This design was run with modified .lib files in place of the original ASAP7 PDK's. Gate delays, capacitances and power were changed (see the excerpt below), so these are not the results of the original ASAP7. The PDK's .lef, .gds and wire RC files are unchanged.

[config.mk]
export PLATFORM = asap7
export DESIGN_NAME = load_store_unit
export DESIGN_NICKNAME = d
export VERILOG_FILES = /design/src/rtl/load_store_unit_pkg.sv /design/src/rtl/lsu_align.sv /design/src/rtl/load_store_unit.sv
export SDC_FILE = /design/constraint.sdc
export NUM_CORES = 1
export LEC_CHECK = 0
export ABC_AREA = 1
export BUFFER_PORTS_ARGS = -buffer_cell BUFx2_ASAP7_75t_R
export CAP_MARGIN = 20
export CORE_MARGIN = 1
export CORE_UTILIZATION = 55
export CORNER = WC
export DETAILED_ROUTE_END_ITERATION = 16
export HOLD_SLACK_MARGIN = 5.0
export PLACE_DENSITY = 0.83
export REMOVE_ABC_BUFFERS = 1
export SYNTH_ARGS = -nofsm -noshare
export SYNTH_HDL_FRONTEND = slang
export SYNTH_HIERARCHICAL = 1
export SYNTH_MINIMUM_KEEP_SIZE = 0
export SYNTH_SLANG_ARGS = --single-unit
export WC_NLDM_LIB_FILES = /design/modified/asap7sc7p5t_AO_RVT_SS_nldm_211120.lib /design/modified/asap7sc7p5t_INVBUF_RVT_SS_nldm_220122.lib /design/modified/asap7sc7p5t_OA_RVT_SS_nldm_211120.lib /design/modified/asap7sc7p5t_SIMPLE_RVT_SS_nldm_211120.lib /design/modified/asap7sc7p5t_SEQ_RVT_SS_nldm_220123.lib
[constraint.sdc]
# times in ps, capacitances in fF
create_clock -name clk -period 907 [get_ports clk]
set_clock_uncertainty 5 [all_clocks]
set_input_delay 181.4 -clock clk [delete_from_list [all_inputs] [get_ports clk]]
set_output_delay 181.4 -clock clk [all_outputs]
set_load 1 [all_outputs]
[src/rtl/load_store_unit_pkg.sv]
// load_store_unit_pkg: funct3 encodings, FSM state type and request legality check.
//   bad_req(we, funct3, off) returns 1 for a misaligned access or an illegal funct3.
package load_store_unit_pkg;

    localparam logic [2:0] F3_LB  = 3'b000;
    localparam logic [2:0] F3_LH  = 3'b001;
    localparam logic [2:0] F3_LW  = 3'b010;
    localparam logic [2:0] F3_LBU = 3'b100;
    localparam logic [2:0] F3_LHU = 3'b101;
    localparam logic [2:0] F3_SB  = 3'b000;
    localparam logic [2:0] F3_SH  = 3'b001;
    localparam logic [2:0] F3_SW  = 3'b010;

    typedef enum logic [2:0] {IDLE, STORE, LOAD, CAPT, ERR} state_t;

    function automatic logic bad_req(input logic we, input logic [2:0] f3, input logic [1:0] off);
        return we ? (f3 == F3_SH ? off[0] : f3 == F3_SW ? |off : f3 != F3_SB)
                  : (f3 == F3_LH || f3 == F3_LHU) ? off[0]
                  : f3 == F3_LW ? |off
                  : !(f3 == F3_LB || f3 == F3_LBU);
    endfunction

endpackage

[src/rtl/lsu_align.sv]
// lsu_align: combinational byte-lane logic for stores and loads.
//   off    in  2   byte offset within the word
//   funct3 in  3   access size/sign
//   wdata  in  32  right-aligned store data
//   rdata  in  32  raw memory word
//   be     out 4   byte write enables
//   wrep   out 32  store data replicated into lanes
//   rext   out 32  selected and extended load data
module lsu_align (
    input  logic [1:0]  off,
    input  logic [2:0]  funct3,
    input  logic [31:0] wdata,
    input  logic [31:0] rdata,
    output logic [3:0]  be,
    output logic [31:0] wrep,
    output logic [31:0] rext
);

    logic [7:0]  b;
    logic [15:0] h;
    logic        sx;

    assign b  = rdata[{off, 3'b000} +: 8];
    assign h  = off[1] ? rdata[31:16] : rdata[15:0];
    // funct3[2] marks the unsigned load variants
    assign sx = ~funct3[2];

    assign be   = funct3[1:0] == 2'b00 ? 4'b0001 << off
                : funct3[1:0] == 2'b01 ? (off[1] ? 4'b1100 : 4'b0011)
                : 4'b1111;
    assign wrep = funct3[1:0] == 2'b00 ? {4{wdata[7:0]}}
                : funct3[1:0] == 2'b01 ? {2{wdata[15:0]}}
                : wdata;
    assign rext = funct3[1:0] == 2'b00 ? {{24{sx & b[7]}}, b}
                : funct3[1:0] == 2'b01 ? {{16{sx & h[15]}}, h}
                : rdata;

endmodule

[src/rtl/load_store_unit.sv]
// load_store_unit: one-at-a-time load/store FSM between execute stage and data memory.
//   clk, rst                          clock, async active-high reset
//   req_valid/ready/we/funct3/addr/wdata  request handshake and payload
//   resp_valid/err/rdata              one-cycle response pulse
//   mem_rd/we/addr/wdata, mem_rdata   word-aligned data memory port (1-cycle read latency)
module load_store_unit
    import load_store_unit_pkg::*;
#(
    parameter int ADDR_W = 32
) (
    input  logic              clk,
    input  logic              rst,
    input  logic              req_valid,
    output logic              req_ready,
    input  logic              req_we,
    input  logic [2:0]        req_funct3,
    input  logic [ADDR_W-1:0] req_addr,
    input  logic [31:0]       req_wdata,
    output logic              resp_valid,
    output logic              resp_err,
    output logic [31:0]       resp_rdata,
    output logic              mem_rd,
    output logic [3:0]        mem_we,
    output logic [ADDR_W-1:0] mem_addr,
    output logic [31:0]       mem_wdata,
    input  logic [31:0]       mem_rdata
);

    state_t      state, state_n;
    logic [1:0]  off_q;
    logic [2:0]  f3_q;
    logic [31:0] wd_q;
    logic [3:0]  be;
    logic [31:0] rext;

    lsu_align u_align (
        .off    (off_q),
        .funct3 (f3_q),
        .wdata  (wd_q),
        .rdata  (mem_rdata),
        .be     (be),
        .wrep   (mem_wdata),
        .rext   (rext)
    );

    assign req_ready = state == IDLE;
    assign mem_rd    = state == LOAD;
    assign mem_we    = state == STORE ? be : 4'b0000;

    always_comb begin
        state_n = state;
        case (state)
            IDLE:    if (req_valid) state_n = bad_req(req_we, req_funct3, req_addr[1:0]) ? ERR : req_we ? STORE : LOAD;
            LOAD:    state_n = CAPT;
            default: state_n = IDLE;
        endcase
    end

    always_ff @(posedge clk or posedge rst) begin
        if (rst) begin
            state      <= IDLE;
            off_q      <= '0;
            f3_q       <= '0;
            wd_q       <= '0;
            mem_addr   <= '0;
            resp_valid <= 1'b0;
            resp_err   <= 1'b0;
            resp_rdata <= '0;
        end else begin
            state <= state_n;
            if (req_ready && req_valid) begin
                off_q    <= req_addr[1:0];
                f3_q     <= req_funct3;
                wd_q     <= req_wdata;
                mem_addr <= {req_addr[ADDR_W-1:2], 2'b00};
            end
            resp_valid <= state inside {STORE, CAPT, ERR};
            resp_err   <= state == ERR;
            resp_rdata <= state == CAPT ? rext : 32'h0;
        end
    end

endmodule

[asap7_excerpts/config.mk]
# From asap7/config.mk (excerpt)
# The design's config.mk overrides what is set with ?=.
export DONT_USE_CELLS          = *x1p*_ASAP7* *xp*_ASAP7*
export DONT_USE_CELLS          += SDF* ICG*
export MIN_ROUTING_LAYER       ?= M2
export MIN_CLK_ROUTING_LAYER   ?= M4
export MAX_ROUTING_LAYER       ?= M7
[asap7_excerpts/tech.lef]
# From asap7/lef/asap7_tech_1x_201209.lef (excerpt)
LAYER M1
  TYPE ROUTING ;
  DIRECTION VERTICAL ;
  PITCH 0.036 ;
  WIDTH 0.018 ;
END M1
LAYER M2
  TYPE ROUTING ;
  DIRECTION HORIZONTAL ;
  WIDTH 0.018 ;
  PITCH 0.045 0.036 ;
END M2
LAYER M3
  TYPE ROUTING ;
  DIRECTION VERTICAL ;
  PITCH 0.036 ;
  WIDTH 0.018 ;
END M3
LAYER M4
  TYPE ROUTING ;
  DIRECTION HORIZONTAL ;
  PITCH 0.048 ;
  WIDTH 0.024 ;
END M4
LAYER M5
  TYPE ROUTING ;
  DIRECTION VERTICAL ;
  PITCH 0.048 ;
  WIDTH 0.024 ;
END M5
LAYER M6
  TYPE ROUTING ;
  DIRECTION HORIZONTAL ;
  PITCH 0.064 ;
  WIDTH 0.032 ;
END M6
LAYER M7
  TYPE ROUTING ;
  DIRECTION VERTICAL ;
  PITCH 0.064 ;
  WIDTH 0.032 ;
  TYPE ROUTING ;
  DIRECTION VERTICAL ;
END M7
# From asap7/lef/asap7sc7p5t_28_R_1x_220121a.lef (excerpt)
SITE asap7sc7p5t
  CLASS CORE ;
  SIZE 0.054 BY 0.270 ;
END asap7sc7p5t
[asap7_excerpts/setRC.tcl]
# From asap7/setRC.tcl (excerpt)
# Resistance in kohm and capacitance in fF, per um of wire. Final timing uses extracted values instead.
set_layer_rc -layer M2 -resistance 4.62311E-02 -capacitance 1.84542E-01
set_layer_rc -layer M3 -resistance 3.63251E-02 -capacitance 1.53955E-01
set_layer_rc -layer M4 -resistance 2.03083E-02 -capacitance 1.89434E-01
set_layer_rc -layer M5 -resistance 1.93005E-02 -capacitance 1.71593E-01
set_layer_rc -layer M6 -resistance 1.18619E-02 -capacitance 1.76146E-01
set_layer_rc -layer M7 -resistance 1.25311E-02 -capacitance 1.47030E-01
set_wire_rc -signal -resistance 3.23151E-02 -capacitance 1.73323E-01
set_wire_rc -clock -resistance 5.13971E-02 -capacitance 1.44549E-01
[asap7_excerpts/modified/cells.lib]
/* modified .lib: these are not the original PDK's values */
/* Excerpt of the modified library that the flow read. Cells: for some kinds of gate, the type with
   the most total area after synthesis of the first run. Some cells of the worst setup path after
   layout of the first run are included. Some of that path's arcs have their delay table, with only
   the index points near the path's slews and loads. Where several tables fit an arc's edges, the
   slowest sets its delay; tables that set no delay on this path are left out. The other tables are
   samples, cut to their first index points. All files have the units and conditions of the first.
   Other cells, attributes and tables are omitted. */
/* /design/modified/asap7sc7p5t_AO_RVT_SS_nldm_211120.lib (modified) */
library (asap7sc7p5t_AO_RVT_SS_nldm_211120) {
  delay_model : table_lookup;
  capacitive_load_unit (1,ff);
  leakage_power_unit : "1pW";
  time_unit : "1ps";
  voltage_unit : "1V";
  nom_voltage : 0.63;
  lu_table_template (delay_template_7x7_x1) {
    variable_1 : input_net_transition;
    variable_2 : total_output_net_capacitance;
  }
  cell (AO21x1_ASAP7_75t_R) {
    area : 0.08748;
    leakage_power () {
      value : 2313.58;
    }
    pin (Y) {
      direction : output;
      function : "(A1 * A2) + (B)";
      max_capacitance : 46.08;
    }
    pin (A1) {
      direction : input;
      capacitance : 0.442475;
    }
    pin (A2) {
      direction : input;
      capacitance : 0.454297;
    }
    pin (B) {
      direction : input;
      capacitance : 0.455061;
    }
  }
  cell (AOI22x1_ASAP7_75t_R) {
    area : 0.1458;
    pin (Y) {
      direction : output;
      function : "(!A1 * !B1) + (!A1 * !B2) + (!A2 * !B1) + (!A2 * !B2)";
      max_capacitance : 46.08;
      timing () {
        related_pin : "A1";
        timing_sense : negative_unate;
        timing_type : combinational;
        when : "(A2 * !B1 * B2)";
        cell_fall (delay_template_7x7_x1) {
          index_1 ("40, 80, 160");
          index_2 ("0.72, 1.44");
          values ( \
            "20.3841, 24.817", \
            "26.391, 32.0897", \
            "34.6471, 42.3188" \
          );
        }
      }
    }
    pin (A1) {
      direction : input;
      capacitance : 0.849384;
    }
    pin (A2) {
      direction : input;
      capacitance : 0.964997;
    }
    pin (B1) {
      direction : input;
      capacitance : 0.77497;
    }
    pin (B2) {
      direction : input;
      capacitance : 0.892981;
    }
  }
}
/* /design/modified/asap7sc7p5t_INVBUF_RVT_SS_nldm_220122.lib (modified) */
library (asap7sc7p5t_INVBUF_RVT_SS_nldm_211120) {
  lu_table_template (delay_template_7x7_x1) {
    variable_1 : input_net_transition;
    variable_2 : total_output_net_capacitance;
  }
  power_lut_template (power_template_7x7_x1) {
    variable_1 : input_transition_time;
    variable_2 : total_output_net_capacitance;
  }
  cell (BUFx2_ASAP7_75t_R) {
    area : 0.0729;
    leakage_power () {
      value : 2395.09;
    }
    pin (Y) {
      direction : output;
      function : "A";
      max_capacitance : 92.16;
      timing () {
        related_pin : "A";
        timing_sense : positive_unate;
        timing_type : combinational;
        cell_rise (delay_template_7x7_x1) {
          index_1 ("20, 40");
          index_2 ("1.44, 2.88");
          values ( \
            "46.3404, 54.5141", \
            "56.8881, 65.0936" \
          );
        }
      }
    }
    pin (A) {
      direction : input;
      capacitance : 0.379875;
    }
  }
  cell (INVx1_ASAP7_75t_R) {
    area : 0.04374;
    leakage_power () {
      value : 926.377;
    }
    pin (Y) {
      direction : output;
      function : "!A";
      max_capacitance : 46.08;
      internal_power () {
        related_pin : "A";
        rise_power (power_template_7x7_x1) {
          index_1 ("5, 10, 20");
          index_2 ("0.72, 1.44");
          values ( \
            "0.103549, 0.105147", \
            "0.100589, 0.102867", \
            "0.0971969, 0.0987722" \
          );
        }
      }
    }
    pin (A) {
      direction : input;
      capacitance : 0.532465;
    }
  }
  cell (INVx2_ASAP7_75t_R) {
    area : 0.05832;
    pin (Y) {
      direction : output;
      function : "!A";
      max_capacitance : 92.16;
      timing () {
        related_pin : "A";
        timing_sense : negative_unate;
        timing_type : combinational;
        cell_rise (delay_template_7x7_x1) {
          index_1 ("20, 40");
          index_2 ("11.52, 23.04, 46.08");
          values ( \
            "55.9596, 99.8619, 187.577", \
            "64.8568, 108.764, 196.295" \
          );
        }
      }
    }
    pin (A) {
      direction : input;
      capacitance : 1.02061;
    }
  }
}
/* /design/modified/asap7sc7p5t_OA_RVT_SS_nldm_211120.lib (modified) */
library (asap7sc7p5t_OA_RVT_SS_nldm_211120) {
  lu_table_template (delay_template_7x7_x1) {
    variable_1 : input_net_transition;
    variable_2 : total_output_net_capacitance;
  }
  power_lut_template (power_template_7x7_x1) {
    variable_1 : input_transition_time;
    variable_2 : total_output_net_capacitance;
  }
  cell (OAI21x1_ASAP7_75t_R) {
    area : 0.11664;
    leakage_power () {
      value : 3054.74;
    }
    pin (Y) {
      direction : output;
      function : "(!A1 * !A2) + (!B)";
      max_capacitance : 46.08;
      timing () {
        related_pin : "A1";
        timing_sense : negative_unate;
        timing_type : combinational;
        cell_rise (delay_template_7x7_x1) {
          index_1 ("5, 10");
          index_2 ("0.72, 1.44, 2.88");
          values ( \
            "14.8099, 19.3925, 28.4172", \
            "16.1924, 20.7534, 29.8429" \
          );
        }
      }
      internal_power () {
        related_pin : "B";
        when : "(!A1 * A2)";
        rise_power (power_template_7x7_x1) {
          index_1 ("5, 10");
          index_2 ("0.72, 1.44");
          values ( \
            "0.348819, 0.353184", \
            "0.342619, 0.346974" \
          );
        }
      }
    }
    pin (A1) {
      direction : input;
      capacitance : 0.853439;
    }
    pin (A2) {
      direction : input;
      capacitance : 0.725725;
    }
    pin (B) {
      direction : input;
      capacitance : 0.969075;
    }
  }
}
/* /design/modified/asap7sc7p5t_SIMPLE_RVT_SS_nldm_211120.lib (modified) */
library (asap7sc7p5t_SIMPLE_RVT_SS_nldm_211120) {
  lu_table_template (delay_template_7x7_x1) {
    variable_1 : input_net_transition;
    variable_2 : total_output_net_capacitance;
  }
  cell (AND2x2_ASAP7_75t_R) {
    area : 0.08748;
    leakage_power () {
      value : 3658.71;
    }
    pin (Y) {
      direction : output;
      function : "(A * B)";
      max_capacitance : 92.16;
    }
    pin (A) {
      direction : input;
      capacitance : 0.460921;
    }
    pin (B) {
      direction : input;
      capacitance : 0.5051;
    }
  }
  cell (AND4x1_ASAP7_75t_R) {
    area : 0.10206;
    pin (Y) {
      direction : output;
      function : "(A * B * C * D)";
      max_capacitance : 46.08;
      timing () {
        related_pin : "D";
        timing_sense : positive_unate;
        timing_type : combinational;
        cell_rise (delay_template_7x7_x1) {
          index_1 ("20, 40, 80");
          index_2 ("0.72, 1.44");
          values ( \
            "51.5352, 58.7706", \
            "55.2679, 62.4653", \
            "61.2597, 68.7032" \
          );
        }
      }
    }
    pin (A) {
      direction : input;
      capacitance : 0.569653;
    }
    pin (B) {
      direction : input;
      capacitance : 0.526269;
    }
    pin (C) {
      direction : input;
      capacitance : 0.522528;
    }
    pin (D) {
      direction : input;
      capacitance : 0.542275;
    }
  }
  cell (NAND2x1_ASAP7_75t_R) {
    area : 0.08748;
    leakage_power () {
      value : 2264.18;
    }
    pin (Y) {
      direction : output;
      function : "(!A) + (!B)";
      max_capacitance : 46.08;
      timing () {
        related_pin : "A";
        timing_sense : negative_unate;
        timing_type : combinational;
        cell_rise (delay_template_7x7_x1) {
          index_1 ("5, 10");
          index_2 ("0.72, 1.44");
          values ( \
            "20.9837, 27.6374", \
            "23.2886, 29.9994" \
          );
        }
      }
    }
    pin (A) {
      direction : input;
      capacitance : 0.776915;
    }
    pin (B) {
      direction : input;
      capacitance : 0.776533;
    }
  }
  cell (NOR2x1_ASAP7_75t_R) {
    area : 0.08748;
    leakage_power () {
      value : 2353.4;
    }
    pin (Y) {
      direction : output;
      function : "(!A * !B)";
      max_capacitance : 46.08;
      timing () {
        related_pin : "B";
        timing_sense : negative_unate;
        timing_type : combinational;
        cell_fall (delay_template_7x7_x1) {
          index_1 ("80, 160, 320");
          index_2 ("0.72, 1.44, 2.88");
          values ( \
            "25.3834, 32.0508, 42.2011", \
            "34.9792, 44.0737, 58.3772", \
            "48.9083, 61.2476, 81.0168" \
          );
        }
      }
    }
    pin (A) {
      direction : input;
      capacitance : 0.695752;
    }
    pin (B) {
      direction : input;
      capacitance : 0.707184;
    }
  }
  cell (TIEHIx1_ASAP7_75t_R) {
    area : 0.04374;
    leakage_power () {
      value : 1.2978;
    }
    pin (H) {
      direction : output;
      function : "1";
    }
  }
}
/* /design/modified/asap7sc7p5t_SEQ_RVT_SS_nldm_220123.lib (modified) */
library (asap7sc7p5t_SEQ_RVT_SS_nldm_220123) {
  lu_table_template (delay_template_7x7) {
    variable_1 : input_net_transition;
    variable_2 : total_output_net_capacitance;
  }
  power_lut_template (passive_power_template_7x1) {
    variable_1 : input_transition_time;
  }
  cell (DFFASRHQNx1_ASAP7_75t_R) {
    area : 0.37908;
    leakage_power () {
      value : 8689.53;
    }
    pin (QN) {
      direction : output;
      function : "IQN";
      max_capacitance : 46.08;
      timing () {
        related_pin : "CLK";
        timing_sense : non_unate;
        timing_type : rising_edge;
        cell_fall (delay_template_7x7) {
          index_1 ("40, 80");
          index_2 ("0.72, 1.44");
          values ( \
            "75.1553, 82.7285", \
            "84.078, 91.6807" \
          );
        }
      }
    }
    pin (CLK) {
      direction : input;
      capacitance : 0.451341;
      internal_power () {
        when : "(!D * !RESETN * !SETN * !QN)";
        rise_power (passive_power_template_7x1) {
          index_1 ("5, 10, 20");
          values ( \
            "0.305666, 0.303402, 0.299817" \
          );
        }
      }
    }
    pin (D) {
      direction : input;
      capacitance : 0.548923;
    }
    pin (RESETN) {
      direction : input;
      capacitance : 0.732186;
    }
    pin (SETN) {
      direction : input;
      capacitance : 1.06747;
    }
    ff (IQN,IQNN) {
      clear : "!SETN";
      clocked_on : "CLK";
      next_state : "!D";
      preset : "!RESETN";
    }
  }
}
# results with the modified .lib
**Word level (Yosys, flattened, before mapping)**

Index checks and enable logic that the tools add are counted.

- Output and inout port bits: 104
- Register bits after elaboration: 104
- Word-level logic and storage cells: 52
- Input bits: 103

- Equal/unequal tests: 10
- Bitwise gates (word level): 3
- Reductions and logical operators: 10
- Shift operators: 2
- Mux-type cells: 19

Operators by type and width:

| operator | number |
|---|---|
| 2-to-1 mux 32 bit | 5 |
| variable part select 32 x 6 -> 8 bit | 1 |
| 2-to-1 mux 16 bit | 1 |
| 2-to-1 mux 4 bit | 4 |
| equality test 3 x 2 -> 1 bit (second input constant) | 3 |
| equality test 3 bit (second input constant) | 3 |
| equality test 3 x 1 -> 1 bit (second input constant) | 2 |
| logical NOT 3 bit | 2 |
| 2-to-1 mux 3 bit | 2 |
| case mux 3 bit (2 select lines) | 1 |
| nonzero test 3 bit | 2 |
| 2-to-1 mux 1 bit | 5 |
| left shift 1 x 2 -> 4 bit (first input constant) | 1 |
| bitwise AND 1 bit | 2 |
| equality test 2 x 1 -> 1 bit (second input constant) | 1 |
| logical NOT 2 bit | 1 |
| logical OR 1 bit | 2 |
| 2-to-1 mux 2 bit | 1 |
| != test 2 bit (second input constant) | 1 |
| OR reduction 2 bit | 1 |
| logical AND 1 bit | 1 |
| logical NOT 1 bit | 1 |
| inverter 1 bit | 1 |

**Depth between registers and ports, before layout**

Gate-level depths: netlist of the first run.

- Depth after elaboration: 9
- Mapped depth: 10
- Gate-level depth less buffers: 9

**Hierarchy**

The synthesis of the first run kept the hierarchy.

Modules (own cells, without submodules):

| module | cells each | instances | area an instance (sq um) | sequential area each (sq um) |
|---|---|---|---|---|
| load_store_unit | 504 | 1 | 69.401 | 39.424 |
| lsu_align | 311 | 1 | 29.262 | 0.000 |

**Worst setup path before layout of the first run**

OpenSTA, ideal clock, no wires.

- Kind: reg2out
- Start point: register f3_q[1]
- End point: output port mem_we[3]
- Buffers on the path: 2
- Arrival time: 385.0 ps
- Data required time: 720.6 ps
- Path slack: 335.6 ps
- Cell stages (with the launch flop): 7
- Path through: DFFASRHQNx1 -> INVx1 -> BUFx2 -> BUFx2 -> AO21x1 -> AO21x1 -> AND4x1

- Cells in the longest elaborated chain, start to end: 4
- Elaborated cells on any way between the ends: 5
- Those cells by class: eq/ne (1); mux (3); reduce/logical (1)

RTL lines:

| item | RTL line | text |
|---|---|---|
| from (decl) | load_store_unit.sv:31 | `logic [2:0] f3_q;` |
| from (signal assigned) | load_store_unit.sv:73 | `f3_q <= req_funct3;` |
| equality test 2 x 1 -> 1 bit | lsu_align.sv:29 | `: funct3[1:0] == 2'b01 ? (off[1] ? 4'b1100 : 4'b0011)` |
| 2-to-1 mux 4 bit | lsu_align.sv:29 |  |
| 2-to-1 mux 4 bit (*) | lsu_align.sv:28 | `assign be = funct3[1:0] == 2'b00 ? 4'b0001 << off` |
| named net be[3] | load_store_unit.sv:33 | `logic [3:0] be;` |
| 2-to-1 mux 4 bit (*) | load_store_unit.sv:48 | `assign mem_we = state == STORE ? be : 4'b0000;` |
| to (decl) | load_store_unit.sv:23 | `output logic [3:0] mem_we,` |

The timed path passes the listed nets; every way through them passes the cells marked *.

**Worst setup path after layout of the first run**

- Start point: register f3_q[1]
- End point: output port mem_we[1]

The elaborated chain is that of the path after synthesis.

**Cells and area after synthesis of the first run, for the excerpt's cell types**

Cells by type:

| library cell | number | total area (sq um) |
|---|---|---|
| DFFASRHQNx1 | 104 | 39.424 |
| OAI21x1 | 116 | 13.530 |
| INVx1 | 220 | 9.623 |
| NOR2x1 | 92 | 8.048 |
| AO21x1 | 87 | 7.611 |
| AND2x2 | 59 | 5.161 |
| BUFx2 | 46 | 3.353 |
| AND4x1 | 4 | 0.408 |
| AOI22x1 | 2 | 0.292 |
| INVx2 | 4 | 0.233 |
| NAND2x1 | 1 | 0.087 |
| TIEHIx1 | 1 | 0.044 |
| other types (16) | 79 | 10.848 |
| total | 815 | 98.663 |

**Slew, load and delay along the final worst setup path of the first run**

Extracted parasitics: loads include the wires, and delays are computed at the effective capacitance, not at the whole load.

- Kind: reg2out
- Clock arrival at the launching flip-flop: 155.7 ps

Arcs:

| library cell | timing arc | edges | wire delay to the input (ps) | input transition (ps) | output load (fF) | cell delay (ps) | output arrival (ps) |
|---|---|---|---|---|---|---|---|
| DFFASRHQNx1 | CLK to QN | rise to fall | 0.0 | 72.8 | 1.16 | 87.1 | 242.7 |
| INVx1 | A to Y | fall to rise | 0.1 | 32.9 | 2.85 | 40.4 | 283.2 |
| NOR2x1 | A to Y | rise to fall | 0.1 | 57.3 | 1.90 | 32.5 | 315.8 |
| INVx2 | A to Y | fall to rise | 0.1 | 32.8 | 17.24 | 82.1 | 398.0 |
| NOR2x1 | B to Y | rise to fall | 0.8 | 157.9 | 1.32 | 42.3 | 441.0 |
| INVx1 | A to Y | fall to rise | 0.1 | 44.0 | 1.78 | 35.9 | 477.0 |
| AOI22x1 | A1 to Y | rise to fall | 0.1 | 43.8 | 0.65 | 20.5 | 497.6 |
| INVx1 | A to Y | fall to rise | 0.0 | 55.8 | 0.63 | 26.0 | 523.6 |
| AND4x1 | D to Y | rise to rise | 0.0 | 30.0 | 0.40 | 50.2 | 573.8 |
| BUFx2 | A to Y | rise to rise | 0.0 | 22.0 | 1.39 | 47.0 | 620.9 |

- Arrival time: 621.1 ps
- Data required time: 720.6 ps
- Path slack: 99.5 ps

# results with the modified .lib
==> parameters.txt, run 1 <==
Parameter                              Value

Die
  Core footprint    176.5 µm²
  Top-level I/O count    207
  Initial core utilization    0.5591
  Chip Width    15.39 µm
  Die area    ~240 µm²
  Vert. Die Dim    around 15 µm
  Placement row count    around 50

CTS
  CTS tree    done
  Count of hold buffers inserted by post-cts repair    0
  Clock latency of the later-clocked register in the worst-skew pair    159 ps
  Post-cts gate resize count    0
  Maximum buffer depth of the clock tree    2
  H-tree depth    3
  CTS root buf    BUFx4_ASAP7_75t_R
  Clock buffer count from CTS    9
  Clock net sink count    104
  Register clock-pin slew on the reported worst setup and hold paths    79 ps
  Post-CTS setup repair buffer count    0

Yosys
  Syn_area_per_cell    0.1211 µm²
  Leading cell types by count after synthesis    220 x INVx1_ASAP7_75t_R, 116 x OAI21x1_ASAP7_75t_R, 104 x DFFASRHQNx1_ASAP7_75t_R
  Fraction of the yosys area taken by sequential cells    0.3996
  Number of instances in the synthesized netlist    roughly 820
  Cell with the most instances after synthesis    INVx1_ASAP7_75t_R
  Number of synthesis warnings    33
  Post-Syn Area    98.66 µm²
  Post-synthesis cell type count    28
  Fraction of post-synthesis cell area in the top cell type by area    0.3996
  Total of flip-flops plus latches after synthesis    104
  Leading post-synthesis cells by cell area    DFFASRHQNx1_ASAP7_75t_R 40%, OAI21x1_ASAP7_75t_R 14%, INVx1_ASAP7_75t_R 9.8%, NOR2x1_ASAP7_75t_R 8.2%, AO21x1_ASAP7_75t_R 7.7%
  Top FF cell, synth    DFFASRHQNx1_ASAP7_75t_R
  Async SR Flop Fraction    1.000
  Most area-hungry cell type in the Yosys netlist    DFFASRHQNx1_ASAP7_75t_R

Detailed routing
  Number of vias per cell after detailed routing    6.120
  Final routed DRC violation total    0
  Violation count after the first detailed-route iteration    169
  M2 Routed Length    692 µm
  Average wire length per cell after detail routing    1.729 µm
  M3 WL post-DR    around 1000 µm
  Length of routed M4 wiring    between 200 and 300 µm
  Via Count    slightly above 7000
  TritonRoute pass-1 iters    4
  DRT antenna net count    0
  Final wirelength    2.051 mm

Setup path
  Endpoint class of the critical path    primary output
  Critical Path Start Type    flip-flop
  R2R cell count    6
  Critical R2R Capture    mem_addr[6]$_DFFE_PP0P_
  Req. time, crit path    721 ps
  Arrival time of data at the critical path endpoint    621 ps
  Critical Setup Path Class    reg -> out
  Internal reg-to-reg setup slack    368 ps
  Startpoint of the lowest-slack register-to-register path    state[1]$_DFFE_PP0P_
  Critical path fanouts, max    16

Timing
  Minimum period implied by the final worst setup slack    807.5 ps
  Final worst slack    ~100 ps
  Part of the cycle the worst path needs    0.8903
  Tightest Pin Transition    193.7 ps
  Number of pins exceeding their max-slew limit in the final report    0
  Setup TNS    0 ps
  Tightest slew margin relative to the limit    0.3947
  Endpoints failing hold    0
  Count of final setup violators    0
  Unrepaired setup endpoints after global routing    false
  Achievable Freq    1.238 GHz

Pwr
  Switching share of power    0.3758
  Pint    0.0004169 W
  Sw power    0.0002522 W
  Portion of total power attributed to sequential cells    0.340
  Static Leak    about 1900 nW
  Combinational share of power    0.558
  Total design power    0.0006710 W
  Fraction of power consumed by the clock network    0.102
  Power density over the cells    5618 mW/mm²
  Maximum vdd drop    1.919 mV

Cells and area
  Share of the core filled with cells    0.6769
  Share of cells above drive strength 1    0.2932
  Total number of nets in the final design    1187
  Area growth syn-to-layout    21.06%
  Final Cell Area    119.4 µm²
  Fill cells    961
  Antenna diode count    0

Placed design
  GP Congestion    approximately 0.55
  Number of port buffers    around 200
  Post-Place Setup Slack    271.1 ps
  Cell area after placement    116.9 µm²
  HPWL after detailed placement    ~1.5 mm

Flow run
  Maximum Capacitance Violations    0

GRT
  Overflow left after global routing    0
  Overall Global Routing Usage    0.1069
  Maximum number of pins on one net before global-route repair    69
  Global-route wire length before repair    3.351 mm
  Via count of the first global-routing pass    a little under 7000

Worst hold path
  Hold-critical path endpoint    mem_addr[8]$_DFFE_PP0P_
  Number of stages on the worst hold path    3
  Class of the tightest hold or removal check    in -> reg
  Hold Path Origin    req_addr[8]

Outcome
  Result of the run    finished clean
[metrics by stage]
stage / hold slack, ps / std cells
floorplan: 78.83 / 857
global placement: 80.34 / 1171
detailed placement: 81.47 / 1171
CTS: 42.60 / 1186
global route: 32.41 / 1186
finish: 48.06 / 1186
[flip-flops by register name, summed over array words and instances (netlist names)]
signal      cells
off_q           2
wd_q           32
resp_rdata     32
state           3
mem_addr       30
f3_q            3
resp_valid      1
resp_err        1
[power by group through the flow]
stage,sequential (W),combinational (W),clock [W]
floorplan,0.000229,0.000285,0
global placement,0.000231,0.000371,0
detailed placement,0.000232,0.000375,0
CTS,0.000228,0.000376,0.0000687
global route,0.000230,0.000395,0.0000724
finish,0.000228,0.000375,0.0000683
[cell families after synthesis]
| kind of cell | after synthesis | share of synthesized area |
|---|---|---|
| buf+inv | 289 | 0.1626 |
| compound gates | 243 | 0.2651 |
| simple gates | 177 | 0.1719 |
| flops | 104 | 0.3996 |
| other cells | 2 | 0.0008867 |
[worst max-delay path by stage]
stage / from / to / slack (ps) / cells past startpoint
6_report: f3_q[1]$_DFFE_PP0P_ / mem_we[1] / 100 / 9
4_1_cts: f3_q[1]$_DFFE_PP0P_ / mem_we[1] / 90 / 9
3_5_place_dp: f3_q[1]$_DFFE_PP0P_ / mem_we[1] / 271 / 9
5_1_grt: f3_q[1]$_DFFE_PP0P_ / mem_we[0] / 49 / 9
2_1_floorplan: f3_q[1]$_DFFE_PP0P_ / mem_we[0] / 70 / 8
3_3_place_gp: f3_q[1]$_DFFE_PP0P_ / mem_we[1] / 276 / 9
[worst max-delay path: stages, from the launching register on]
cell	delay [ps]
DFFASRHQNx1_ASAP7_75t_R	87
INVx1_ASAP7_75t_R	40
NOR2x1_ASAP7_75t_R	32
INVx2_ASAP7_75t_R	82
NOR2x1_ASAP7_75t_R	42
INVx1_ASAP7_75t_R	36
AOI22x1_ASAP7_75t_R	21
INVx1_ASAP7_75t_R	26
AND4x1_ASAP7_75t_R	50
BUFx2_ASAP7_75t_R	47
[cell type report]
class | instances | area, µm² | area share
clock buffers | 10 | 1.356 | 0.01135
clock inverters | 5 | 1.166 | 0.009766
inverters | 227 | 10.25 | 0.08582
multi-input cells | 420 | 43.11 | 0.3610
flip-flops and latches | 104 | 39.42 | 0.3301
well taps | 98 | 2.858 | 0.02393
tie cells | 106 | 4.636 | 0.03882
repair buffers | 216 | 16.64 | 0.1393
[routing by layer]
| layer | up-vias | global-route usage | share of wire |
|---|---|---|---|
| M5 | 0 | 0.03609 | 0.044 |
| M4 | 107 | 0.05037 | 0.14 |
| M7 | - | 0 | 0 |
| M6 | 0 | 0 | 0 |
| M3 | 539 | 0.2056 | 0.47 |
| M2 | 3744 | 0.2347 | 0.34 |
| M1 | 2868 | - | - |
[cell usage in the layout, fill, tap and decap left out, types with 2 or more instances in the layout]
master	count
AOI22x1_ASAP7_75t_R	2
AND2x2_ASAP7_75t_R	59
DFFASRHQNx1_ASAP7_75t_R	104
OAI21x1_ASAP7_75t_R	116
BUFx2_ASAP7_75t_R	203
AO21x1_ASAP7_75t_R	87
CKINVDCx8_ASAP7_75t_R	2
NOR3x1_ASAP7_75t_R	15
AOI21x1_ASAP7_75t_R	15
BUFx4_ASAP7_75t_R	9
NOR2x1_ASAP7_75t_R	92
BUFx6f_ASAP7_75t_R	12
INVx1_ASAP7_75t_R	215
AND3x1_ASAP7_75t_R	3
AND4x1_ASAP7_75t_R	4
INVx3_ASAP7_75t_R	4
INVx2_ASAP7_75t_R	7
INVx5_ASAP7_75t_R	2
OA21x2_ASAP7_75t_R	14
AOI211x1_ASAP7_75t_R	8
TIELOx1_ASAP7_75t_R	2
TIEHIx1_ASAP7_75t_R	104
No activity file was read; power rests on OpenSTA's default activity.
==> inputs of run 2 (changes only) <==
Settings changed: CELL_PAD_IN_SITES_DETAIL_PLACEMENT from default to 0, CELL_PAD_IN_SITES_GLOBAL_PLACEMENT from default to 2, CORE_UTILIZATION 55 to 30, PLACE_DENSITY 0.83 to default, PLACE_DENSITY_LB_ADDON from default to 0.1.
Clock period 907 ps to 720 ps, I/O delays scaled along.
# results with the modified .lib
==> run 2 against run 1 <==
- count of clock-buffer cells in the layout increased by 1
- largest power group unchanged
- total power increased by 31%
- sequential share of layout area decreased by 1.8 points
- register-to-register slack lost 230 ps
- sequential power increased by 25%
- global-route usage shrank 3.1 points
- die area is 71% higher
- critical path depth up 1
- setup slack lost 64 ps
- via count grew 2.5%
- critical endpoint unchanged
- routed wire length is 23% higher
==> parameters.txt, run 2 (same netlist as run 1, synthesis figures left out) <==
Parameter                              Value

GRT
  Global-route wire length before repair    3.841 mm (was 3.351 mm)
  Via count of the first global-routing pass    7143 (was 6911)
  Overall Global Routing Usage    0.07555 (was 0.1069)
  Maximum number of pins on one net before global-route repair    49 (was 69)
  Overflow left after global routing    0 (unchanged)

Timing
  Minimum period implied by the final worst setup slack    684.1 ps
  Tightest Pin Transition    202.7 ps (was 193.7 ps)
  Tightest slew margin relative to the limit    0.3666 (was 0.3947)
  Unrepaired setup endpoints after global routing    true (was false)
  Part of the cycle the worst path needs    0.9501
  Count of final setup violators    0 (unchanged)
  Number of pins exceeding their max-slew limit in the final report    0 (unchanged)
  Endpoints failing hold    0 (unchanged)
  Achievable Freq    about 1.5 GHz

Setup path
  Slowest-stage cell, CP    DFFASRHQNx1_ASAP7_75t_R (unchanged)
  Startpoint of the lowest-slack register-to-register path    off_q[1]$_DFFE_PP0P_ (was state[1]$_DFFE_PP0P_)
  Critical R2R Capture    resp_rdata[22]$_DFF_PP0_ (was mem_addr[6]$_DFFE_PP0P_)
  Internal reg-to-reg setup slack    138 ps (was 368 ps)
  Critical Path Most Common Cell    INVx1_ASAP7_75t_R (unchanged)
  Critical Setup Path Class    reg -> out (unchanged)
  CP Cell Sequence    INVx1, INVx1, NOR2x2, INVx2, NOR2x1, INVx2, AOI22x1, INVx1, AND4x1, BUFx2 (was INVx1, NOR2x1, INVx2, NOR2x1, INVx1, AOI22x1, INVx1, AND4x1, BUFx2)
  Critical path fanouts, max    4 (was 16)
  Critical Path Start Type    flip-flop (unchanged)
  Cell class contributing the biggest share of worst-path delay    buffers and inverters (unchanged)
  Count of buffering cells on the critical path with inverters included    6 (was 5)
  R2R cell count    11 (was 6)
  Req. time, crit path    571 ps (was 721 ps)
  Arrival time of data at the critical path endpoint    535 ps (was 621 ps)
  Endpoint class of the critical path    primary output (unchanged)
  Crit path largest cell delay    84 ps (was 87 ps)

Cells and area
  Share of the core filled with cells    0.3918 (was 0.6769)
  Leading cell types in the layout, fill and taps excluded    254 x BUFx2_ASAP7_75t_R, 213 x INVx1_ASAP7_75t_R, 116 x OAI21x1_ASAP7_75t_R (was 215 x INVx1_ASAP7_75t_R, 203 x BUFx2_ASAP7_75t_R, 116 x OAI21x1_ASAP7_75t_R)
  Fin cells    1283 (was 1186)
  Area growth syn-to-layout    28.02% (was 21.06%)
  Fill cells    1812 (was 961)
  Antenna diode count    0 (unchanged)
  Total number of nets in the final design    1249 (was 1187)
  Most common library cell in the layout ignoring fill and taps    BUFx2_ASAP7_75t_R (was INVx1_ASAP7_75t_R)
  Regs by FF count    resp_rdata: 32 flops, wd_q: 32 flops, mem_addr: 30 flops (unchanged)
  Share of cells above drive strength 1    0.3345 (was 0.2932)

CTS
  Clock latency of the later-clocked register in the worst-skew pair    159 ps (about the same)
  H-tree depth    3 (unchanged)
  Clock net sink count    104 (unchanged)
  CTS root buf    BUFx4_ASAP7_75t_R (unchanged)
  Register clock-pin slew on the reported worst setup and hold paths    81 ps (was 79 ps)
  Maximum buffer depth of the clock tree    2 (unchanged)
  Clock buffer count from CTS    9 (unchanged)
  CTS tree    done (unchanged)

Die
  Initial core utilization    0.3061 (was 0.5591)
  Placement row count    66 (was 49)
  Vert. Die Dim    20.13 µm (was 15.39 µm)
  Core footprint    322.4 µm² (was 176.5 µm²)
  Top-level I/O count    207 (unchanged)
  Chip Width    20.13 µm (was 15.39 µm)
  Die area    405.4 µm² (was 236.9 µm²)

Detailed routing
  Average wire length per cell after detail routing    1.959 µm (was 1.729 µm)
  Length of routed M4 wiring    216 µm (was 294 µm)
  M3 WL post-DR    1.177 mm (was 973 µm)
  Violation count after the first detailed-route iteration    101 (was 169)
  Number of vias per cell after detailed routing    5.799 (was 6.120)
  Final wirelength    2.513 mm (was 2.051 mm)
  DRT antenna net count    0 (unchanged)
  M2 Routed Length    1.013 mm (was 692 µm)
  TritonRoute pass-1 iters    4 (unchanged)
  Final routed DRC violation total    0 (unchanged)
  Via Count    7440 (was 7258)

Worst hold path
  Class of the tightest hold or removal check    in -> reg (unchanged)
  Hold-critical path endpoint    wd_q[17]$_DFFE_PP0P_ (was mem_addr[8]$_DFFE_PP0P_)
  Number of stages on the worst hold path    3 (unchanged)
  Hold Path Origin    req_wdata[17] (was req_addr[8])

Outcome
  Result of the run    finished clean (unchanged)

Placed design
  Number of port buffers    204 (unchanged)
  Placed cell count    1210 (was 1171)
  GP Congestion    0.5356 (was 0.5548)
  HPWL after detailed placement    1.812 mm (was 1.498 mm)

Pwr
  Power density over the cells    6950 mW/mm² (was 5618 mW/mm²)
  Maximum vdd drop    1.775 mV (was 1.919 mV)
  Total design power    0.0008778 W (was 0.0006710 W)
  Static Leak    2004 nW (was 1884 nW)

Flow run
  Maximum Capacitance Violations    0 (unchanged)
run 2: routing by layer:
| layer | share of wire | GRT usage |
|---|---|---|
| M2 | 0.40 | 0.1664 |
| M3 | 0.47 | 0.1471 |
| M4 | 0.086 | 0.03174 |
| M5 | 0.042 | 0.02530 |
| M6 | 0 | 0 |
| M7 | 0 | 0 |
run 2: layout make-up:
type,count,area (µm²),share of cell area
multi-input cells,420,43.17,0.3418
flip-flops and latches,104,39.42,0.3121
repair buffers,278,22.19,0.1757
inverters,227,10.37,0.08207
tie cells,106,4.636,0.03671
well taps,132,3.849,0.03047
clock buffers,11,1.443,0.01143
clock inverters,5,1.225,0.009696
run 2: per-stage QoR:
| stage | worst slack (ps) | area (µm²) | setup TNS (ps) | hold slack [ps] |
|---|---|---|---|---|
| after floorplan | -80.06 | 97.32 | -4002 | 78.83 |
| after global placement | 172.9 | 118.7 | 0 | 81.04 |
| after detailed placement | 172.3 | 118.7 | 0 | 81.45 |
| after CTS | 4.024 | 123.8 | 0 | 5.395 |
| after global routing | 0.01210 | 126.3 | 0 | 5.252 |
| final | 35.93 | 126.3 | 0 | 16.43 |
run 2: worst min-delay path, delay by kind of cell:
family / cells / cell delay (ps)
buffers and inverters: 2 / 54
AO/OA/AOI/OAI: 1 / 13
run 2: worst max-delay path by stage:
stage	startpoint	endpoint	slack [ps]	depth (start not counted)
3_3_place_gp	f3_q[0]$_DFFE_PP0P_	mem_wdata[24]	173	7
2_1_floorplan	f3_q[1]$_DFFE_PP0P_	mem_we[0]	-80	8
4_1_cts	f3_q[0]$_DFFE_PP0P_	mem_we[1]	4	10
3_5_place_dp	f3_q[0]$_DFFE_PP0P_	mem_wdata[30]	172	7
6_report	f3_q[0]$_DFFE_PP0P_	mem_we[1]	36	10
5_1_grt	f3_q[0]$_DFFE_PP0P_	mem_wdata[11]	0.01	6
run 2: where the power goes:
part	internal, W	leakage [nW]	total [W]	switching [W]
Sequential	0.000261	485	0.000286	0.0000243
Combinational	0.000248	1470	0.000502	0.000252
Clock	0.0000381	47.8	0.0000901	0.0000519
Total	0.000548	2000	0.000878	0.000328
run 2: what timing repair did:
action | CTS | global route
setup buffers | 2 | 4
setup endpoints to repair | 14 | 12
resized for setup | 4 | 4
hold buffers | 26 | 25
hold endpoints to repair | 34 | 25
pin swaps | 0 | 0
==> inputs of run 3 (changes only) <==
Settings changed: ABC_AREA 1 to default, CAP_MARGIN 20 to 0.
# results with the modified .lib
==> run 3 against run 2 <==
- synthesized cell count shrank 16%
- sequential power increased by 2%
- final cell count shrank 12%
- maximum frequency down 0.73%
- register-to-register slack improved by 34 ps
- routed wire length fell by 9.4%
- critical path depth decreased by 4
- highest routed layer unchanged
==> parameters.txt, run 3 <==
Parameter                              Value

Outcome
  Result of the run    finished clean (unchanged)

Setup path
  Req. time, crit path    571 ps (about the same)
  Critical Setup Path Class    reg -> out (unchanged)
  Crit path largest cell delay    92 ps (was 84 ps)
  Slowest-stage cell, CP    DFFASRHQNx1_ASAP7_75t_R (unchanged)
  Critical path fanouts, max    16 (was 4)
  CP Cell Sequence    INVx3, BUFx12f, OR2x2, AO21x1, AND2x2, BUFx2 (was INVx1, INVx1, NOR2x2, INVx2, NOR2x1, INVx2, AOI22x1, INVx1, AND4x1, BUFx2)
  Cell class contributing the biggest share of worst-path delay    buffers and inverters (unchanged)
  Endpoint class of the critical path    primary output (unchanged)
  Critical Path Start Type    flip-flop (unchanged)
  Count of buffering cells on the critical path with inverters included    3 (was 6)
  Arrival time of data at the critical path endpoint    540 ps (was 535 ps)

Detailed routing
  TritonRoute pass-1 iters    3 (was 4)
  Final wirelength    2.276 mm (was 2.513 mm)
  DRT antenna net count    0 (unchanged)
  Via Count    6552 (was 7440)
  Average wire length per cell after detail routing    2.009 µm (was 1.959 µm)
  Violation count after the first detailed-route iteration    95 (was 101)
  Final routed DRC violation total    0 (unchanged)
  Number of vias per cell after detailed routing    5.783 (was 5.799)

CTS
  CTS root buf    BUFx4_ASAP7_75t_R (unchanged)
  Post-CTS setup repair buffer count    0 (was 2)
  Clock net sink count    104 (unchanged)
  Clock latency of the later-clocked register in the worst-skew pair    159 ps (about the same)
  CTS tree    done (unchanged)
  Register clock-pin slew on the reported worst setup and hold paths    78 ps (was 81 ps)
  Clock buffer count from CTS    9 (unchanged)
  H-tree depth    3 (unchanged)
  Maximum buffer depth of the clock tree    2 (unchanged)

Yosys
  Leading cell types by count after synthesis    123 x INVx1_ASAP7_75t_R, 104 x DFFASRHQNx1_ASAP7_75t_R, 90 x OA21x2_ASAP7_75t_R (was 220 x INVx1_ASAP7_75t_R, 116 x OAI21x1_ASAP7_75t_R, 104 x DFFASRHQNx1_ASAP7_75t_R)
  Number of synthesis warnings    33 (unchanged)
  Leading post-synthesis cells by cell area    DFFASRHQNx1_ASAP7_75t_R 44%, OA21x2_ASAP7_75t_R 10%, AND2x2_ASAP7_75t_R 6.9%, OR2x2_ASAP7_75t_R 6.7%, INVx1_ASAP7_75t_R 6.0% (was DFFASRHQNx1_ASAP7_75t_R 40%, OAI21x1_ASAP7_75t_R 14%, INVx1_ASAP7_75t_R 9.8%, NOR2x1_ASAP7_75t_R 8.2%, AO21x1_ASAP7_75t_R 7.7%)
  Syn_area_per_cell    0.1308 µm² (was 0.1211 µm²)
  Fraction of the yosys area taken by sequential cells    0.4407 (was 0.3996)
  Total of flip-flops plus latches after synthesis    104 (unchanged)
  Post-Syn Area    89.45 µm² (was 98.66 µm²)
  Post-synthesis cell type count    32 (was 28)
  Complex-gate fraction of the synthesized area    0.2067 (was 0.2651)
  Fraction of post-synthesis cell area in the top cell type by area    0.4407 (was 0.3996)
  Share of the synthesized netlist area taken by xor and xnor gates    0 (unchanged)
  Combinational family with the most area after synthesis    simple AND/OR/NAND/NOR gates (was compound AO/OA/AOI/OAI gates)
  Async SR Flop Fraction    1.000 (unchanged)
  Cell with the most instances after synthesis    INVx1_ASAP7_75t_R (unchanged)
  Top FF cell, synth    DFFASRHQNx1_ASAP7_75t_R (unchanged)
  Number of instances in the synthesized netlist    684 (was 815)
  Share of synthesized cell area in full adder, half adder and majority cells    0 (unchanged)
  Synthesized-area fraction occupied by and/or/nand/nor cells    0.2277 (was 0.1719)
  Most area-hungry cell type in the Yosys netlist    DFFASRHQNx1_ASAP7_75t_R (unchanged)

Timing
  Minimum period implied by the final worst setup slack    689.1 ps (was 684.1 ps)
  Setup TNS    0 ps (unchanged)
  Achievable Freq    1.451 GHz (was 1.462 GHz)
  Unrepaired setup endpoints after global routing    false (was true)
  Endpoints failing hold    0 (unchanged)
  Tightest slew margin relative to the limit    0.2402 (was 0.3666)
  Minimum hold slack    18.84 ps (was 16.43 ps)
  Tightest Pin Transition    243.1 ps (was 202.7 ps)
  Count of final setup violators    0 (unchanged)
  Part of the cycle the worst path needs    0.9570 (was 0.9501)
  Number of pins exceeding their max-slew limit in the final report    0 (unchanged)

Pwr
  Combinational share of power    0.578 (was 0.571)
  Static Leak    1916 nW (was 2004 nW)
  Total design power    0.0009024 W (was 0.0008778 W)
  Pint    0.0006295 W (was 0.0005476 W)
  Power density over the cells    7822 mW/mm² (was 6950 mW/mm²)
  Switching share of power    0.3004 (was 0.3739)
  Sw power    0.0002710 W (was 0.0003282 W)
  Fraction of power consumed by the clock network    0.099 (was 0.103)
  Maximum vdd drop    1.937 mV (was 1.775 mV)
  Portion of total power attributed to sequential cells    0.323 (was 0.326)

Die
  Placement row count    63 (was 66)
  Initial core utilization    0.3053 (was 0.3061)
  Top-level I/O count    207 (unchanged)
  Core footprint    293.0 µm² (was 322.4 µm²)
  Chip Width    19.27 µm (was 20.13 µm)
  Die area    371.2 µm² (was 405.4 µm²)
  Vert. Die Dim    19.27 µm (was 20.13 µm)

GRT
  Overall Global Routing Usage    0.07573 (was 0.07555)
  Overflow left after global routing    0 (unchanged)
  Via count of the first global-routing pass    6440 (was 7143)
  Global-route wire length before repair    3.454 mm (was 3.841 mm)
  Maximum number of pins on one net before global-route repair    57 (was 49)

Cells and area
  Area used by multi-input combinational logic    39.00 µm² (was 43.17 µm²)
  Most common library cell in the layout ignoring fill and taps    BUFx2_ASAP7_75t_R (unchanged)
  Area growth syn-to-layout    28.98% (was 28.02%)
  Regs by FF count    resp_rdata: 32 flops, wd_q: 32 flops, mem_addr: 30 flops (unchanged)
  Antenna diode count    0 (unchanged)
  Fill cells    1649 (was 1812)
  Share of cells above drive strength 1    0.5492 (was 0.3345)
  Area used by sequential logic in the layout    39.42 µm² (unchanged)
  Total number of nets in the final design    1105 (was 1249)
  Leading cell types in the layout, fill and taps excluded    245 x BUFx2_ASAP7_75t_R, 118 x INVx1_ASAP7_75t_R, 104 x DFFASRHQNx1_ASAP7_75t_R, 104 x TIEHIx1_ASAP7_75t_R, 90 x OA21x2_ASAP7_75t_R (was 254 x BUFx2_ASAP7_75t_R, 213 x INVx1_ASAP7_75t_R, 116 x OAI21x1_ASAP7_75t_R)

Placed design
  Number of port buffers    204 (unchanged)
  GP Congestion    0.5361 (was 0.5356)
  HPWL after detailed placement    1.638 mm (was 1.812 mm)

Worst hold path
  Class of the tightest hold or removal check    in -> reg (unchanged)

Flow run
  Maximum Capacitance Violations    0 (unchanged)
-- run 3: path summary, 6_finish.rpt --
path                                startpoint  slack, ps  cells past startpoint                       end
setup / recovery           f3_q[0]$_DFFE_PP0P_         31                      6                 mem_we[3]
max in group asynchronous                  rst        484                      3  mem_addr[28]$_DFFE_PP0P_
hold / removal                    req_wdata[8]         19                      2       wd_q[8]$_DFFE_PP0P_
min in group asynchronous                  rst         26                      2  resp_rdata[18]$_DFF_PP0_
hold reg to reg            f3_q[2]$_DFFE_PP0P_         95                      2       f3_q[2]$_DFFE_PP0P_
setup reg to reg           f3_q[1]$_DFFE_PP0P_        172                      7  resp_rdata[17]$_DFF_PP0_
-- run 3: cell type report --
type	instances	share of cell area
clock buffers	11	0.01251
clock inverters	5	0.01036
inverters	126	0.04954
multi-input cells	395	0.3380
flip-flops and latches	104	0.3417
well taps	126	0.03185
tie cells	106	0.04019
repair buffers	260	0.1758
-- run 3: metal layers --
layer	wire, µm	global-route usage
M7	0	0
M5	112	0.02802
M4	236	0.03982
M3	1013	0.1401
M2	913	0.1668
M6	0	0
-- run 3: worst register-to-register path, stage delays in order, from the launching register on --
cell	delay, ps
DFFASRHQNx1_ASAP7_75t_R	91
INVx3_ASAP7_75t_R	66
INVx3_ASAP7_75t_R	76
AND3x1_ASAP7_75t_R	58
NAND3x2_ASAP7_75t_R	86
BUFx6f_ASAP7_75t_R	101
NAND2x1_ASAP7_75t_R	31
AND2x2_ASAP7_75t_R	37
-- run 3: timing repair --
action	4_1_cts	5_1_grt
hold buffers	0	41
resized for setup	1	6
endpoints found under the hold margin	0	41
setup endpoints to repair	11	17
-- run 3: power groups by stage --
stage	sequential, W	combinational, W	clock [W]
after floorplan	0.000296	0.000397	0
after detailed placement	0.000297	0.000521	0
after global routing	0.000294	0.000554	0.0000954
after CTS	0.000291	0.000523	0.0000920
final	0.000291	0.000522	0.0000894
after global placement	0.000297	0.000523	0
-- run 3: metrics by stage --
step	setup WS, ps	utilization	area (µm²)	cells
after floorplan	-35.65	-	88.49	731
final	30.93	0.3937	115.4	1133
after detailed placement	144.0	0.3731	109.3	1076
after global placement	150.2	0.3731	109.3	1076
after CTS	-8.772	0.3823	112.0	1092
after global routing	2.033	0.3937	115.4	1133
-- run 3: logic make-up after synthesis --
kind of cell | after synthesis
other cells | 2
flops | 104
buf+inv | 183
simple gates | 216
compound gates | 179
